## src/rtl/uart_pkg.sv

```systemverilog
// rtl/uart_pkg.sv - shared UART types and bit-timing helper
package uart_pkg;

  typedef enum logic [1:0] {
    IDLE  = 2'd0,
    START = 2'd1,
    DATA  = 2'd2,
    STOP  = 2'd3
  } rx_state_t;

  function automatic int uart_cpb(input int freq, input int bauds);
    return freq / bauds;
  endfunction

endpackage

```

## src/rtl/uart_rx_fifo_if.sv

```systemverilog
// rtl/uart_rx_fifo_if.sv - receive-queue pop handshake between UART and SoC bus
interface uart_rx_fifo_if;
  logic [7:0] data_o;
  logic       valid_o;
  logic       ready_i;

  modport master (output data_o, output valid_o, input ready_i);
  modport slave  (input data_o, input valid_o, output ready_i);
endinterface

```

## src/rtl/sync_fifo.sv

```systemverilog
// rtl/sync_fifo.sv - show-ahead synchronous FIFO shared by the UART RX and TX queues
module sync_fifo #(
  parameter int WIDTH = 8,
  parameter int DEPTH = 4
) (
  input  logic             clk,
  input  logic             reset_ni,
  input  logic             push_i,
  input  logic [WIDTH-1:0] push_data_i,
  input  logic             pop_i,
  output logic [WIDTH-1:0] rd_data_o,
  output logic             full_o,
  output logic             empty_o
);

  localparam int PW = $clog2(DEPTH);
  localparam int CW = $clog2(DEPTH + 1);
  localparam logic [CW-1:0] FULL_COUNT = CW'(DEPTH);

  if (DEPTH < 2 || (DEPTH & (DEPTH - 1)) != 0) begin : g_depth_check
    $error("sync_fifo DEPTH must be a power of two and at least 2");
  end

  logic [WIDTH-1:0] mem_q [DEPTH];
  logic [WIDTH-1:0] mem_d [DEPTH];
  logic [PW-1:0]    wr_ptr_q, wr_ptr_d;
  logic [PW-1:0]    rd_ptr_q, rd_ptr_d;
  logic [CW-1:0]    count_q, count_d;
  logic             push_ok;
  logic             pop_ok;

  assign full_o    = (count_q == FULL_COUNT);
  assign empty_o   = (count_q == '0);
  assign rd_data_o = mem_q[rd_ptr_q];

  // A full queue still takes a push when the head leaves in the same cycle.
  assign pop_ok  = pop_i & ~empty_o;
  assign push_ok = push_i & (~full_o | pop_ok);

  always_comb begin
    mem_d    = mem_q;
    wr_ptr_d = wr_ptr_q;
    rd_ptr_d = rd_ptr_q;
    if (push_ok) begin
      mem_d[wr_ptr_q] = push_data_i;
      wr_ptr_d        = wr_ptr_q + 1'b1;
    end
    if (pop_ok) begin
      rd_ptr_d = rd_ptr_q + 1'b1;
    end
    count_d = count_q + CW'(push_ok) - CW'(pop_ok);
  end

  always_ff @(posedge clk or negedge reset_ni) begin
    if (!reset_ni) begin
      for (int i = 0; i < DEPTH; i++) begin
        mem_q[i] <= '0;
      end
      wr_ptr_q <= '0;
      rd_ptr_q <= '0;
      count_q  <= '0;
    end else begin
      mem_q    <= mem_d;
      wr_ptr_q <= wr_ptr_d;
      rd_ptr_q <= rd_ptr_d;
      count_q  <= count_d;
    end
  end

endmodule

```

## src/rtl/uart_rx_fifo.sv

```systemverilog
// rtl/uart_rx_fifo.sv - UART receive deframer (N-8-1, mid-bit sampling) feeding a byte queue
module uart_rx_fifo
  import uart_pkg::*;
#(
  parameter int FREQ_HZ    = 12_000_000,
  parameter int BAUDS      = 115200,
  parameter int FIFO_DEPTH = 4
) (
  input  logic           clk,
  input  logic           reset_ni,
  input  logic           rx_i,
  input  logic           clear_i,
  output logic           busy_o,
  output logic           frame_err_o,
  output logic           overrun_o,
  uart_rx_fifo_if.master bus
);

  localparam int CPB = uart_cpb(FREQ_HZ, BAUDS);
  localparam int CNTW = $clog2(CPB);
  localparam logic [CNTW-1:0] HALF_LAST = CNTW'(CPB / 2 - 1);
  localparam logic [CNTW-1:0] BIT_LAST  = CNTW'(CPB - 1);

  if (CPB < 4) begin : g_cpb_check
    $error("uart_rx_fifo needs at least 4 clocks per bit");
  end

  rx_state_t       state_q, state_d;
  logic [CNTW-1:0] cnt_q, cnt_d;
  logic [2:0]      bit_q, bit_d;
  logic [7:0]      shift_q, shift_d;
  logic            rx_meta_q, rx_meta_d;
  logic            rx_s_q, rx_s_d;
  logic            rx_prev_q, rx_prev_d;
  logic [1:0]      arm_q, arm_d;
  logic            ferr_q, ferr_d;
  logic            ovr_q, ovr_d;
  logic            fall;
  logic            push;
  logic            ferr_set;
  logic            ovr_set;
  logic            fifo_full;
  logic            fifo_empty;

  assign fall = rx_prev_q & ~rx_s_q;

  // The sync chain's reset 1s are not real line samples, so rx_prev only
  // follows rx_s once both stages hold post-reset values.
  always_comb begin
    rx_meta_d = rx_i;
    rx_s_d    = rx_meta_q;
    arm_d     = {arm_q[0], 1'b1};
    rx_prev_d = rx_s_q & arm_q[1];

    state_d  = state_q;
    cnt_d    = cnt_q + 1'b1;
    bit_d    = bit_q;
    shift_d  = shift_q;
    push     = 1'b0;
    ferr_set = 1'b0;

    case (state_q)
      IDLE: begin
        cnt_d = '0;
        if (fall) state_d = START;
      end
      START: begin
        if (cnt_q == HALF_LAST) begin
          cnt_d   = '0;
          bit_d   = '0;
          state_d = rx_s_q ? IDLE : DATA;
        end
      end
      DATA: begin
        if (cnt_q == BIT_LAST) begin
          cnt_d   = '0;
          shift_d = {rx_s_q, shift_q[7:1]};
          bit_d   = bit_q + 3'd1;
          if (bit_q == 3'd7) state_d = STOP;
        end
      end
      STOP: begin
        if (cnt_q == BIT_LAST) begin
          cnt_d    = '0;
          state_d  = IDLE;
          push     = rx_s_q;
          ferr_set = ~rx_s_q;
        end
      end
      default: state_d = IDLE;
    endcase

    // When full, the queue is non-empty, so ready alone decides whether the head leaves.
    ovr_set = push & fifo_full & ~bus.ready_i;
    ferr_d  = ferr_set | (ferr_q & ~clear_i);
    ovr_d   = ovr_set | (ovr_q & ~clear_i);
  end

  always_ff @(posedge clk or negedge reset_ni) begin
    if (!reset_ni) begin
      rx_meta_q <= 1'b1;
      rx_s_q    <= 1'b1;
      rx_prev_q <= 1'b0;
      arm_q     <= '0;
      state_q   <= IDLE;
      cnt_q     <= '0;
      bit_q     <= '0;
      shift_q   <= '0;
      ferr_q    <= 1'b0;
      ovr_q     <= 1'b0;
    end else begin
      rx_meta_q <= rx_meta_d;
      rx_s_q    <= rx_s_d;
      rx_prev_q <= rx_prev_d;
      arm_q     <= arm_d;
      state_q   <= state_d;
      cnt_q     <= cnt_d;
      bit_q     <= bit_d;
      shift_q   <= shift_d;
      ferr_q    <= ferr_d;
      ovr_q     <= ovr_d;
    end
  end

  sync_fifo #(
    .WIDTH (8),
    .DEPTH (FIFO_DEPTH)
  ) u_fifo (
    .clk         (clk),
    .reset_ni    (reset_ni),
    .push_i      (push),
    .push_data_i (shift_q),
    .pop_i       (bus.ready_i),
    .rd_data_o   (bus.data_o),
    .full_o      (fifo_full),
    .empty_o     (fifo_empty)
  );

  assign bus.valid_o = ~fifo_empty;
  assign busy_o      = (state_q != IDLE);
  assign frame_err_o = ferr_q;
  assign overrun_o   = ovr_q;

endmodule

```

## src/flat_wrapper.sv

```systemverilog
// flat-port wrapper written by rule: the top's interface ports become plain ports
module uart_rx_fifo_flat import uart_pkg::*;
#(
  parameter int FREQ_HZ    = 12_000_000,
  parameter int BAUDS      = 115200,
  parameter int FIFO_DEPTH = 4
)
  (clk, reset_ni, rx_i, clear_i, busy_o, frame_err_o, overrun_o, bus_data_o, bus_valid_o, bus_ready_i);
  uart_rx_fifo_if bus_i ();
  input  logic clk;
  input  logic reset_ni;
  input  logic rx_i;
  input  logic clear_i;
  output logic busy_o;
  output logic frame_err_o;
  output logic overrun_o;
  output wire logic [$bits(bus_i.data_o)-1:0] bus_data_o;
  output wire logic [$bits(bus_i.valid_o)-1:0] bus_valid_o;
  input wire logic [$bits(bus_i.ready_i)-1:0] bus_ready_i;
  assign bus_data_o = bus_i.data_o;
  assign bus_valid_o = bus_i.valid_o;
  assign bus_i.ready_i = bus_ready_i;
  uart_rx_fifo #(.FREQ_HZ(FREQ_HZ), .BAUDS(BAUDS), .FIFO_DEPTH(FIFO_DEPTH)) u_core (.clk(clk), .reset_ni(reset_ni), .rx_i(rx_i), .clear_i(clear_i), .busy_o(busy_o), .frame_err_o(frame_err_o), .overrun_o(overrun_o), .bus(bus_i));
endmodule
```

## config.mk

```make
export PLATFORM = ihp-sg13g2
export DESIGN_NAME = uart_rx_fifo_flat
export DESIGN_NICKNAME = d
export VERILOG_FILES = /design/src/rtl/uart_pkg.sv /design/src/rtl/uart_rx_fifo_if.sv /design/src/rtl/sync_fifo.sv /design/src/rtl/uart_rx_fifo.sv /design/src/flat_wrapper.sv
export SDC_FILE = /design/constraint.sdc
export NUM_CORES = 1
export LEC_CHECK = 0
export ABC_CLOCK_PERIOD_IN_PS = 2610
export BUFFER_PORTS_ARGS = -buffer_cell sg13g2_buf_2
export CORE_MARGIN = 24
export CORE_UTILIZATION = 63
export CTS_CLUSTER_SIZE = 6
export DETAILED_ROUTE_END_ITERATION = 8
export GPL_TIMING_DRIVEN = 0
export HOLD_SLACK_MARGIN = 0.03
export PLACE_DENSITY = 0.86
export RECOVER_POWER = 25
export SETUP_SLACK_MARGIN = 0.5
export SYNTH_ARGS = -nofsm -noshare
export SYNTH_HDL_FRONTEND = slang
export SYNTH_SLANG_ARGS = --single-unit
export TNS_END_PERCENT = 1
```

## constraint.sdc

```tcl
create_clock -name clk -period 2.61 [get_ports clk]
set_input_delay 0.783 -clock clk [delete_from_list [all_inputs] [get_ports clk]]
set_output_delay 0.783 -clock clk [all_outputs]
set_load 0.01 [all_outputs]
```

### Word level (Yosys, flattened, before mapping)

Cells that the tools add are included.

| operators by class | value |
|---|---|
| equality and inequality tests | 12 |
| $add $sub $neg | 6 |
| mux-type cells | 23 |
| reduce and logical (&&, ||, !) cells | 9 |
| multipliers | 0 |
| magnitude comparators | 3 |
| shifts and indexed selects | 0 |
| divide/modulo/power cells | 0 |
| bitwise logic cells | 18 |

Operators with widths:

| operator | number |
|---|---|
| $bwmux W32 | 1 |
| $mux W8 | 3 |
| $pmux W7 S3 | 1 |
| $bmux W8 S2 | 1 |
| $demux W8 S2 | 1 |
| $mux W7 | 2 |
| $mux W2 | 6 |
| $ne A2 B1 Y1 const B | 5 |
| $and A1 B1 Y1 | 8 |
| $pmux W2 S4 | 1 |
| $add A7 B1 Y7 const B | 1 |
| $eq A7 B6 Y1 const B | 1 |
| $eq A7 B7 Y1 const B | 1 |
| $eq A3 B3 Y1 const B | 2 |
| $ge A3 B3 Y1 const B | 2 |
| $mux W3 | 2 |
| $not A2 Y3 | 2 |
| $pmux W3 S2 | 1 |
| $not A1 Y1 | 5 |
| $reduce_and A5 Y1 | 1 |
| $add A2 B1 Y2 const B | 2 |
| $eq A2 B2 Y1 const B | 2 |
| $mux W1 | 4 |
| $reduce_bool A2 Y1 | 2 |
| 12 further kinds | 14 |

| word-level totals | value |
|---|---|
| bits in writable memories | 0 |
| latch bits | 0 |
| logic and storage cells | 88 |
| register bits after elaboration | 66 |
| bits of input ports | 5 |
| ROM bits | 0 |
| memories kept | 0 |

### Longest topological paths before layout

Gate-level depths: netlist (run 1).

| depth | value |
|---|---|
| depth in word-level cells | 7 |
| gate-level depth with buffers | 7 |

### Modules after synthesis

A second synthesis (run 1) with hierarchy kept.

| second synthesis, totals | value |
|---|---|
| cell total of the unflattened synthesis | 229 |
| area total of the unflattened synthesis | 5477.6 µm² |

Modules (own cells, without submodules):

| module | cells each | area each (µm²) | instances |
|---|---|---|---|
| sync_fifo | 125 | 3336.6 | 1 |
| uart_rx_fifo | 104 | 2141.0 | 1 |

### Worst setup path after synthesis (run 1)

No wires, ideal clock.

| path | value |
|---|---|
| path type | reg-to-output |
| start | reg u_core.u_fifo.rd_ptr_q[0] |
| end | out bus_data_o[0] |
| arrival time | 0.781 ns |
| slack | 1.046 ns |
| stages on the path, launching flop included | 3 |
| required time | 1.827 ns |
| path buffers | 1 |
| cell sequence | dfrbpq_1 > buf_1 > mux4_1 |

| on the way | value |
|---|---|
| word-level cells in the longest chain between the ends | 4 |

RTL lines:

| element | line | source |
|---|---|---|
| from (decl) | sync_fifo.sv:27 | `logic [PW-1:0] rd_ptr_q, rd_ptr_d;` |
| from (signal assigned) | sync_fifo.sv:65 | `rd_ptr_q <= rd_ptr_d;` |
| $not A2 Y3 (implied by the code) | sync_fifo.sv:34 | `assign rd_data_o = mem_q[rd_ptr_q];` |
| $bmux W8 S2 | sync_fifo.sv:34 |  |
| $mux W8 (implied by the code) (2 in a row) | sync_fifo.sv:34 |  |
| to (decl) | flat_wrapper.sv:17 | `output wire logic [$bits(bus_i.data_o)-1:0] bus_data_o;` |

Every way passes these cells. The select of a mux whose other input is x is not followed.

### Final worst setup path (run 1)

| path | value |
|---|---|
| start | reg u_core.u_fifo.rd_ptr_q[0] |
| end | out bus_data_o[7] |

Same word-level chain as after synthesis.

==> results of run 1 <==
-- layout make-up --
cell class	instances	area, µm²
Sequential cell	66	3233
Multi-Input combinational cell	139	1969
Fill cell	287	1931
Clock buffer	17	391.9
Timing Repair Buffer	30	252.2
Clock inverter	14	76.20
Buffer	7	72.58
Inverter	7	38.10
Tie cell	1	7.258
-- sequential cells by signal, summed over array words and instances (netlist names) --
name	count
u_core.u_fifo.mem_q	32
u_core.shift_q	8
u_core.cnt_q	7
u_core.bit_q	3
u_core.u_fifo.count_q	3
u_core.arm_q	2
u_core.state_q	2
u_core.u_fifo.rd_ptr_q	2
u_core.u_fifo.wr_ptr_q	2
u_core.frame_err_o	1
u_core.overrun_o	1
u_core.rx_meta_q	1
u_core.rx_prev_q	1
u_core.rx_s_q	1
-- kinds of logic (layout without fill, tap and decap cells) --
| group | count (synthesis) | in the layout |
|---|---|---|
| xor+xnor | 11 | 11 |
| simple gates | 64 | 64 |
| other cells | 1 | 1 |
| buf+inv | 14 | 75 |
| flops | 66 | 66 |
| compound gates | 15 | 15 |
| mux | 49 | 49 |
-- cells in the mapped netlist (all sizes together) --
master	n
mux4	8
tiehi	1
nor2b	2
nand3	7
dfrbpq	66
and3	3
nor2	12
or2	1
xor2	5
xnor2	6
nand4	3
nand3b	8
buf	7
or4	2
mux2	41
a21oi	6
nand2b	3
nor3	10
nand2	9
inv	7
o21ai	9
and2	2
nor4	2
-- power by group through the flow --
stage	logic, W	clock network [W]	registers, W
after CTS	0.000118	0.000783	0.00149
after floorplan	0.0000806	0	0.00149
final	0.000117	0.000771	0.00149
after global placement	0.000106	0	0.00150
after detailed placement	0.000117	0	0.00150
after global routing	0.000133	0.000832	0.00150
-- what timing repair did --
action / in CTS / in global routing
pin swaps: 0 / 0
gates resized for setup: 1 / 1
setup endpoints to repair: 6 / 2
-- through the flow --
| stage | power, W | worst slack [ns] | area, µm² | utilization (%) |
|---|---|---|---|---|
| 3_3_place_gp | 0.001607 | 0.7664 | 5465 | 68.56 |
| 2_1_floorplan | 0.001573 | 1.046 | 5320 | - |
| 4_1_cts | 0.002390 | 0.5462 | 6037 | 75.73 |
| 6_report | 0.002378 | 0.6200 | 6040 | 75.78 |
| 3_5_place_dp | 0.001619 | 0.7500 | 5567 | 69.84 |
| 5_1_grt | 0.002463 | 0.5557 | 6040 | 75.78 |
-- cell usage in the layout (no fill, tap or decap), types with 3 or more instances in the layout --
| cell | n |
|---|---|
| nand2b_1 | 3 |
| inv_1 | 21 |
| buf_2 | 15 |
| xnor2_1 | 6 |
| buf_4 | 5 |
| nand3_1 | 7 |
| mux4_1 | 8 |
| buf_1 | 18 |
| a21oi_1 | 6 |
| o21ai_1 | 9 |
| dfrbpq_1 | 66 |
| buf_8 | 16 |
| nand3b_1 | 8 |
| nand4_1 | 3 |
| nor3_1 | 9 |
| xor2_1 | 5 |
| nand2_1 | 8 |
| nor2_1 | 12 |
| mux2_1 | 41 |
| and3_1 | 3 |
-- per-layer routing --
layer	wire (µm)	track usage, %	vias up
Metal1	-	-	958
Metal3	3220	8.858	17
Metal5	0	0	-
Metal4	110	0	0
Metal2	4409	15.75	847
-- worst max-delay path: stages, from the launching register on --
cell	delay (ns)
dfrbpq_1	0.18
buf_1	0.15
buf_4	0.20
mux4_1	0.26
buf_2	0.09
-- worst paths after layout --
path / to / slack (ns)
max: bus_data_o[7] / 0.62
min: u_core.rx_s_q / 0.19
max reg2reg: u_core.u_fifo.mem_q[28] / 0.95
min reg2reg: u_core.rx_s_q / 0.19
max in group asynchronous: u_core.shift_q[0] / 1.24
min in group asynchronous: u_core.u_fifo.mem_q[16] / 0.83
==> impl_metrics.toml, run 1 <==
[logic_synthesis]
syn_nets = 225
synth_compound_area_share_pct = 2.558
synth_cell_types = 27
synthXorXnorAreaFrac_pct = 3.001
synth_simple_gate_area_share_pct = 11.73
yosysSeqAreaShare_pct = 60.78
ys_seq_elements = 66
syn_area_mm2 = 0.005320
synth_top_cell_by_area = "dfrbpq_1"
synth_warnings = 1
muxShareOfSynthArea_pct = 19.71
synth_area_leaders = "dfrbpq_1, mux2_1, mux4_1, nand3b_1, nor2_1"
synth_comb_area_leader = "multiplexers"
synth_top_area_share_pct = 60.78
netlist_instances = 220
syn_avg_cell_area_um2 = 24.18

[timing]
fin_setup_tns_ns = 0
fmax_mhz = 502.5
worst_slew_pin_slew_ns = 0.4603
skew_ns = 0.005705
whs_ns = 0.1936
drv_slew = 0
drv_fanout = 1
slew-limit-headroom_pct = 81.64
period_share_pct = 76.25
setup_viol_count_final = 0
hold_viol = 0
finalCriticalPeriod_ns = 1.990
rsz0062_at_grt = "no"

[drt]
dr.pass1.iters = 4
vias = 1822
drt-total-wl_um = 7740
drc_errors = 0
ant_nets = 0
via_per_inst = 6.484
drtIter0Drc = 119
wl_per_cell_um = 27.54

[power]
p_seq_share_pct = 62.7
p_per_area_mw_per_mm2 = 393.7
p_sw_w = 0.0004050
p_int_w = 0.001973
combinationalPowerShare_pct = 4.9
ir_drop_mv = 3.258
swShare_pct = 17.03
p_leak_nw = 166.6
clkPwrFrac_pct = 32.4

[min_path]
hold_path.class = "reg2reg"
hold_start = "u_core.rx_meta_q"
worstHoldPathCells = 0

[floorplan]
start_util_pct = 66.74
die_area_mm2 = 0.01957
tap_cells = 0
die_x_um = 139.9
io_pins = 17
core_mm2 = 0.007971
die_h_um = 139.9
row_count = 23

[grt]
grt_max_degree = 17
antenna_found_initial = 0
grt_pass1_wl_um = 12830
grt_pass1_vias = 1941
overflow = 0
grt_usage_pct = 5.951

[clocking]
cts_tree = "done"
post-cts-setup-buffer-count = 0
cts_root_buf = "buf_4"
cts_buffers = 17
cts_max_level = 4
cts_buffer_depth = 2
clk_pin_slew_ns = 0.03
clkSinkCount = 66
cts_hold_buffers = 0
clock_latency_ns = 0.33

[cells_and_area]
drive_gt1_share_pct = 13.88
syn2layout_area_growth_pct = 13.54
instances_no_fill = 281
diodes = 0
nNetsFinal = 274

[worst_setup_path]
crit_arrival_ns = 1.21
r2r_cells = 5
start_kind = "register"
timing.rr.start = "u_core.state_q[1]"
endpoint_kind = "primary output"
critPathMaxFanout = 8
required_ns = 1.83
cp-startpoint = "u_core.u_fifo.rd_ptr_q[0]"
crit_type = "reg2out"

[job]
drv_cap = 0

[status]
status = "complete, but fails checks"
violations = "fanout limit"

[placement]
gp_congestion = 0.4804
placed_cells = 250
port-buffer-count = 16
hpwl_um = 5194
(Power assumes the default switching activity.)
==> inputs of run 2 (changes only) <==
--- a/config.mk
+++ b/config.mk
@@ -5,15 +5,15 @@
 export SDC_FILE = /design/constraint.sdc
 export NUM_CORES = 1
 export LEC_CHECK = 0
-export ABC_CLOCK_PERIOD_IN_PS = 2610
+export ABC_CLOCK_PERIOD_IN_PS = 1600
 export BUFFER_PORTS_ARGS = -buffer_cell sg13g2_buf_2
 export CORE_MARGIN = 24
-export CORE_UTILIZATION = 63
+export CORE_UTILIZATION = 53
 export CTS_CLUSTER_SIZE = 6
 export DETAILED_ROUTE_END_ITERATION = 8
 export GPL_TIMING_DRIVEN = 0
 export HOLD_SLACK_MARGIN = 0.03
-export PLACE_DENSITY = 0.86
+export PLACE_DENSITY = 0.77
 export RECOVER_POWER = 25
 export SETUP_SLACK_MARGIN = 0.5
 export SYNTH_ARGS = -nofsm -noshare
==> constraint.sdc (replaced) <==
create_clock -name clk -period 1.6 [get_ports clk]
set_input_delay 0.48 -clock clk [delete_from_list [all_inputs] [get_ports clk]]
set_output_delay 0.48 -clock clk [all_outputs]
set_load 0.01 [all_outputs]
==> run 2 against run 1 <==
Against the previous run:
- the flow still finishes with violations (fanout limit)
- largest cell class unchanged
- clock power rose by 63%
- power rose by 64%
- worst hold slack gained 0.0026 ns
- critical path depth is 1 higher
- combinational power rose by 79%
==> impl_metrics.toml, run 2 (synthesis results as in run 1) <==
[clocking]
clk_pin_slew_ns = 0.03
cts_root_buf = "buf_4"
cts_tree = "done"
clock_latency_ns = 0.33
cts_buffers = 17
cts_max_level = 4
cts_buffer_depth = 2
cts_hold_buffers = 0
clkSinkCount = 66

[worst_setup_path]
timing.rr.start = "u_core.state_q[0]"
r2r_end = "u_core.u_fifo.mem_q[16]"
endpoint_kind = "primary output"
endpoint = "busy_o"
ff2ff_setup_slack_ns = 0.15
required_ns = 1.12
start_kind = "register"
slowest_delay_ns = 0.19
r2r_cells = 8
cp-startpoint = "u_core.state_q[0]"
crit_type = "reg2out"
slowest_stage = "dfrbpq_1"
critPathMaxFanout = 8
cp_cell_sequence = "buf_8, buf_1, nor2_1, inv_1, buf_2"
crit_arrival_ns = 0.99

[min_path]
hold_path.class = "reg2reg"

[cells_and_area]
nNetsFinal = 279
drive_gt1_share_pct = 17.42
syn2layout_area_growth_pct = 16.95
top_register = "u_core.u_fifo.mem_q"
fillerInstances = 414
fin_util_pct = 65.94
final_cell_mix = "dfrbpq_1, mux2_1, inv_1, buf_8, buf_1"
largest_register_ffs = 32
layout_commonest_cell = "dfrbpq_1"
reg_top3 = "u_core.u_fifo.mem_q: 32 flops, u_core.shift_q: 8 flops, u_core.cnt_q: 7 flops"
stdcell_area_mm2 = 0.006222
diodes = 0

[floorplan]
tap_cells = 0
row_count = 25
die_x_um = 148.2
die_h_um = 148.2
start_util_pct = 56.38
die_area_mm2 = 0.02196
core_mm2 = 0.009435
io_pins = 17

[placement]
hpwl_um = 5457
gp_congestion = 0.4732
post_dp_cell_area_mm2 = 0.005587
port-buffer-count = 16

[drt]
ant_nets = 0
drc_errors = 0
drtIter0Drc = 97
dr.pass1.iters = 4
wl_per_cell_um = 26.97
vias = 1865
drt-total-wl_um = 7739
via_per_inst = 6.498

[status]
violations = "fanout limit"
status = "complete, but fails checks"

[grt]
grt_max_degree = 17
grt_pass1_wl_um = 12440
overflow = 0
antenna_found_initial = 0
grt_pass1_vias = 1958
grt_usage_pct = 5.154

[timing]
skew_ns = 0.004158
drv_slew = 0
drv_fanout = 1
setup_viol_count_final = 0
fmax_mhz = 679.0
finalCriticalPeriod_ns = 1.473
period_share_pct = 92.05
fin_setup_tns_ns = 0
rsz0062_at_grt = "yes"
worst_slew_pin_slew_ns = 0.2717
slew-limit-headroom_pct = 89.17
hold_viol = 0

[job]
drv_cap = 0

[power]
ir_drop_mv = 6.910
p_per_area_mw_per_mm2 = 627.2
p_leak_nw = 248.1
## run 2: changes by cell type in the layout (fill, tap and decap cells not counted), sizes merged
| cell | previous run | this run |
|---|---|---|
| buf | 54 | 60 |
## run 2: how the worst min path moves through the flow
stage / from / depth (start not counted) / end
2_1_floorplan: u_core.arm_q[0] / 0 / u_core.arm_q[1]
3_3_place_gp: u_core.arm_q[0] / 0 / u_core.arm_q[1]
3_5_place_dp: u_core.rx_meta_q / 0 / u_core.rx_s_q
4_1_cts: u_core.rx_meta_q / 0 / u_core.rx_s_q
5_1_grt: u_core.arm_q[0] / 0 / u_core.arm_q[1]
6_report: u_core.rx_meta_q / 0 / u_core.rx_s_q
## run 2: critical path: cells and delay by family, from the launching register on
family	cells	cell delay, ns
buf+inv	4	0.34
flops	1	0.19
simple gates	1	0.13
## run 2: cell type report
| cell class | instances | area [µm²] | share of cell area [%] |
|---|---|---|---|
| clock inverters | 14 | 76.20 | 1.225 |
| plain buffers | 7 | 105.2 | 1.691 |
| inverters | 7 | 38.10 | 0.6124 |
| repair buffers | 35 | 370.1 | 5.949 |
| tie cells | 1 | 7.258 | 0.1167 |
| clock buffers | 18 | 399.2 | 6.416 |
| multi-input cells | 139 | 1987 | 31.93 |
| flip-flops and latches | 66 | 3239 | 52.06 |
## run 2: metrics by stage
step | total power [W] | cells | hold slack, ns | worst slack [ns]
after floorplan | 0.002577 | 220 | 0.1836 | 0.2725
after detailed placement | 0.002657 | 250 | 0.1887 | -0.1214
after global placement | 0.002636 | 236 | 0.1845 | 0.03637
after CTS | 0.003919 | 287 | 0.1979 | 0.1053
final | 0.003902 | 287 | 0.1962 | 0.1272
after global routing | 0.004036 | 287 | 0.2031 | 0.04267
## run 2: timing repair
item,CTS,global route
gates cloned,0,0
pin swaps,3,0
gates resized for setup,11,4
setup buffers,5,0
endpoints found under the setup margin,63,72
hold endpoints to repair,0,0
## run 2: routing by layer
metal,vias to the layer above,routed length (µm),global-route usage (%)
Metal1,973,-,-
Metal2,868,4423,13.35
Metal3,24,3173,7.890
Metal4,0,142,0
Metal5,-,0,0
## run 2: power breakdown
group | switching (W) | total [W] | internal [W]
registers | 0.0000753 | 0.00244 | 0.00236
logic | 0.000118 | 0.000209 | 0.0000916
clock network | 0.000471 | 0.00126 | 0.000785
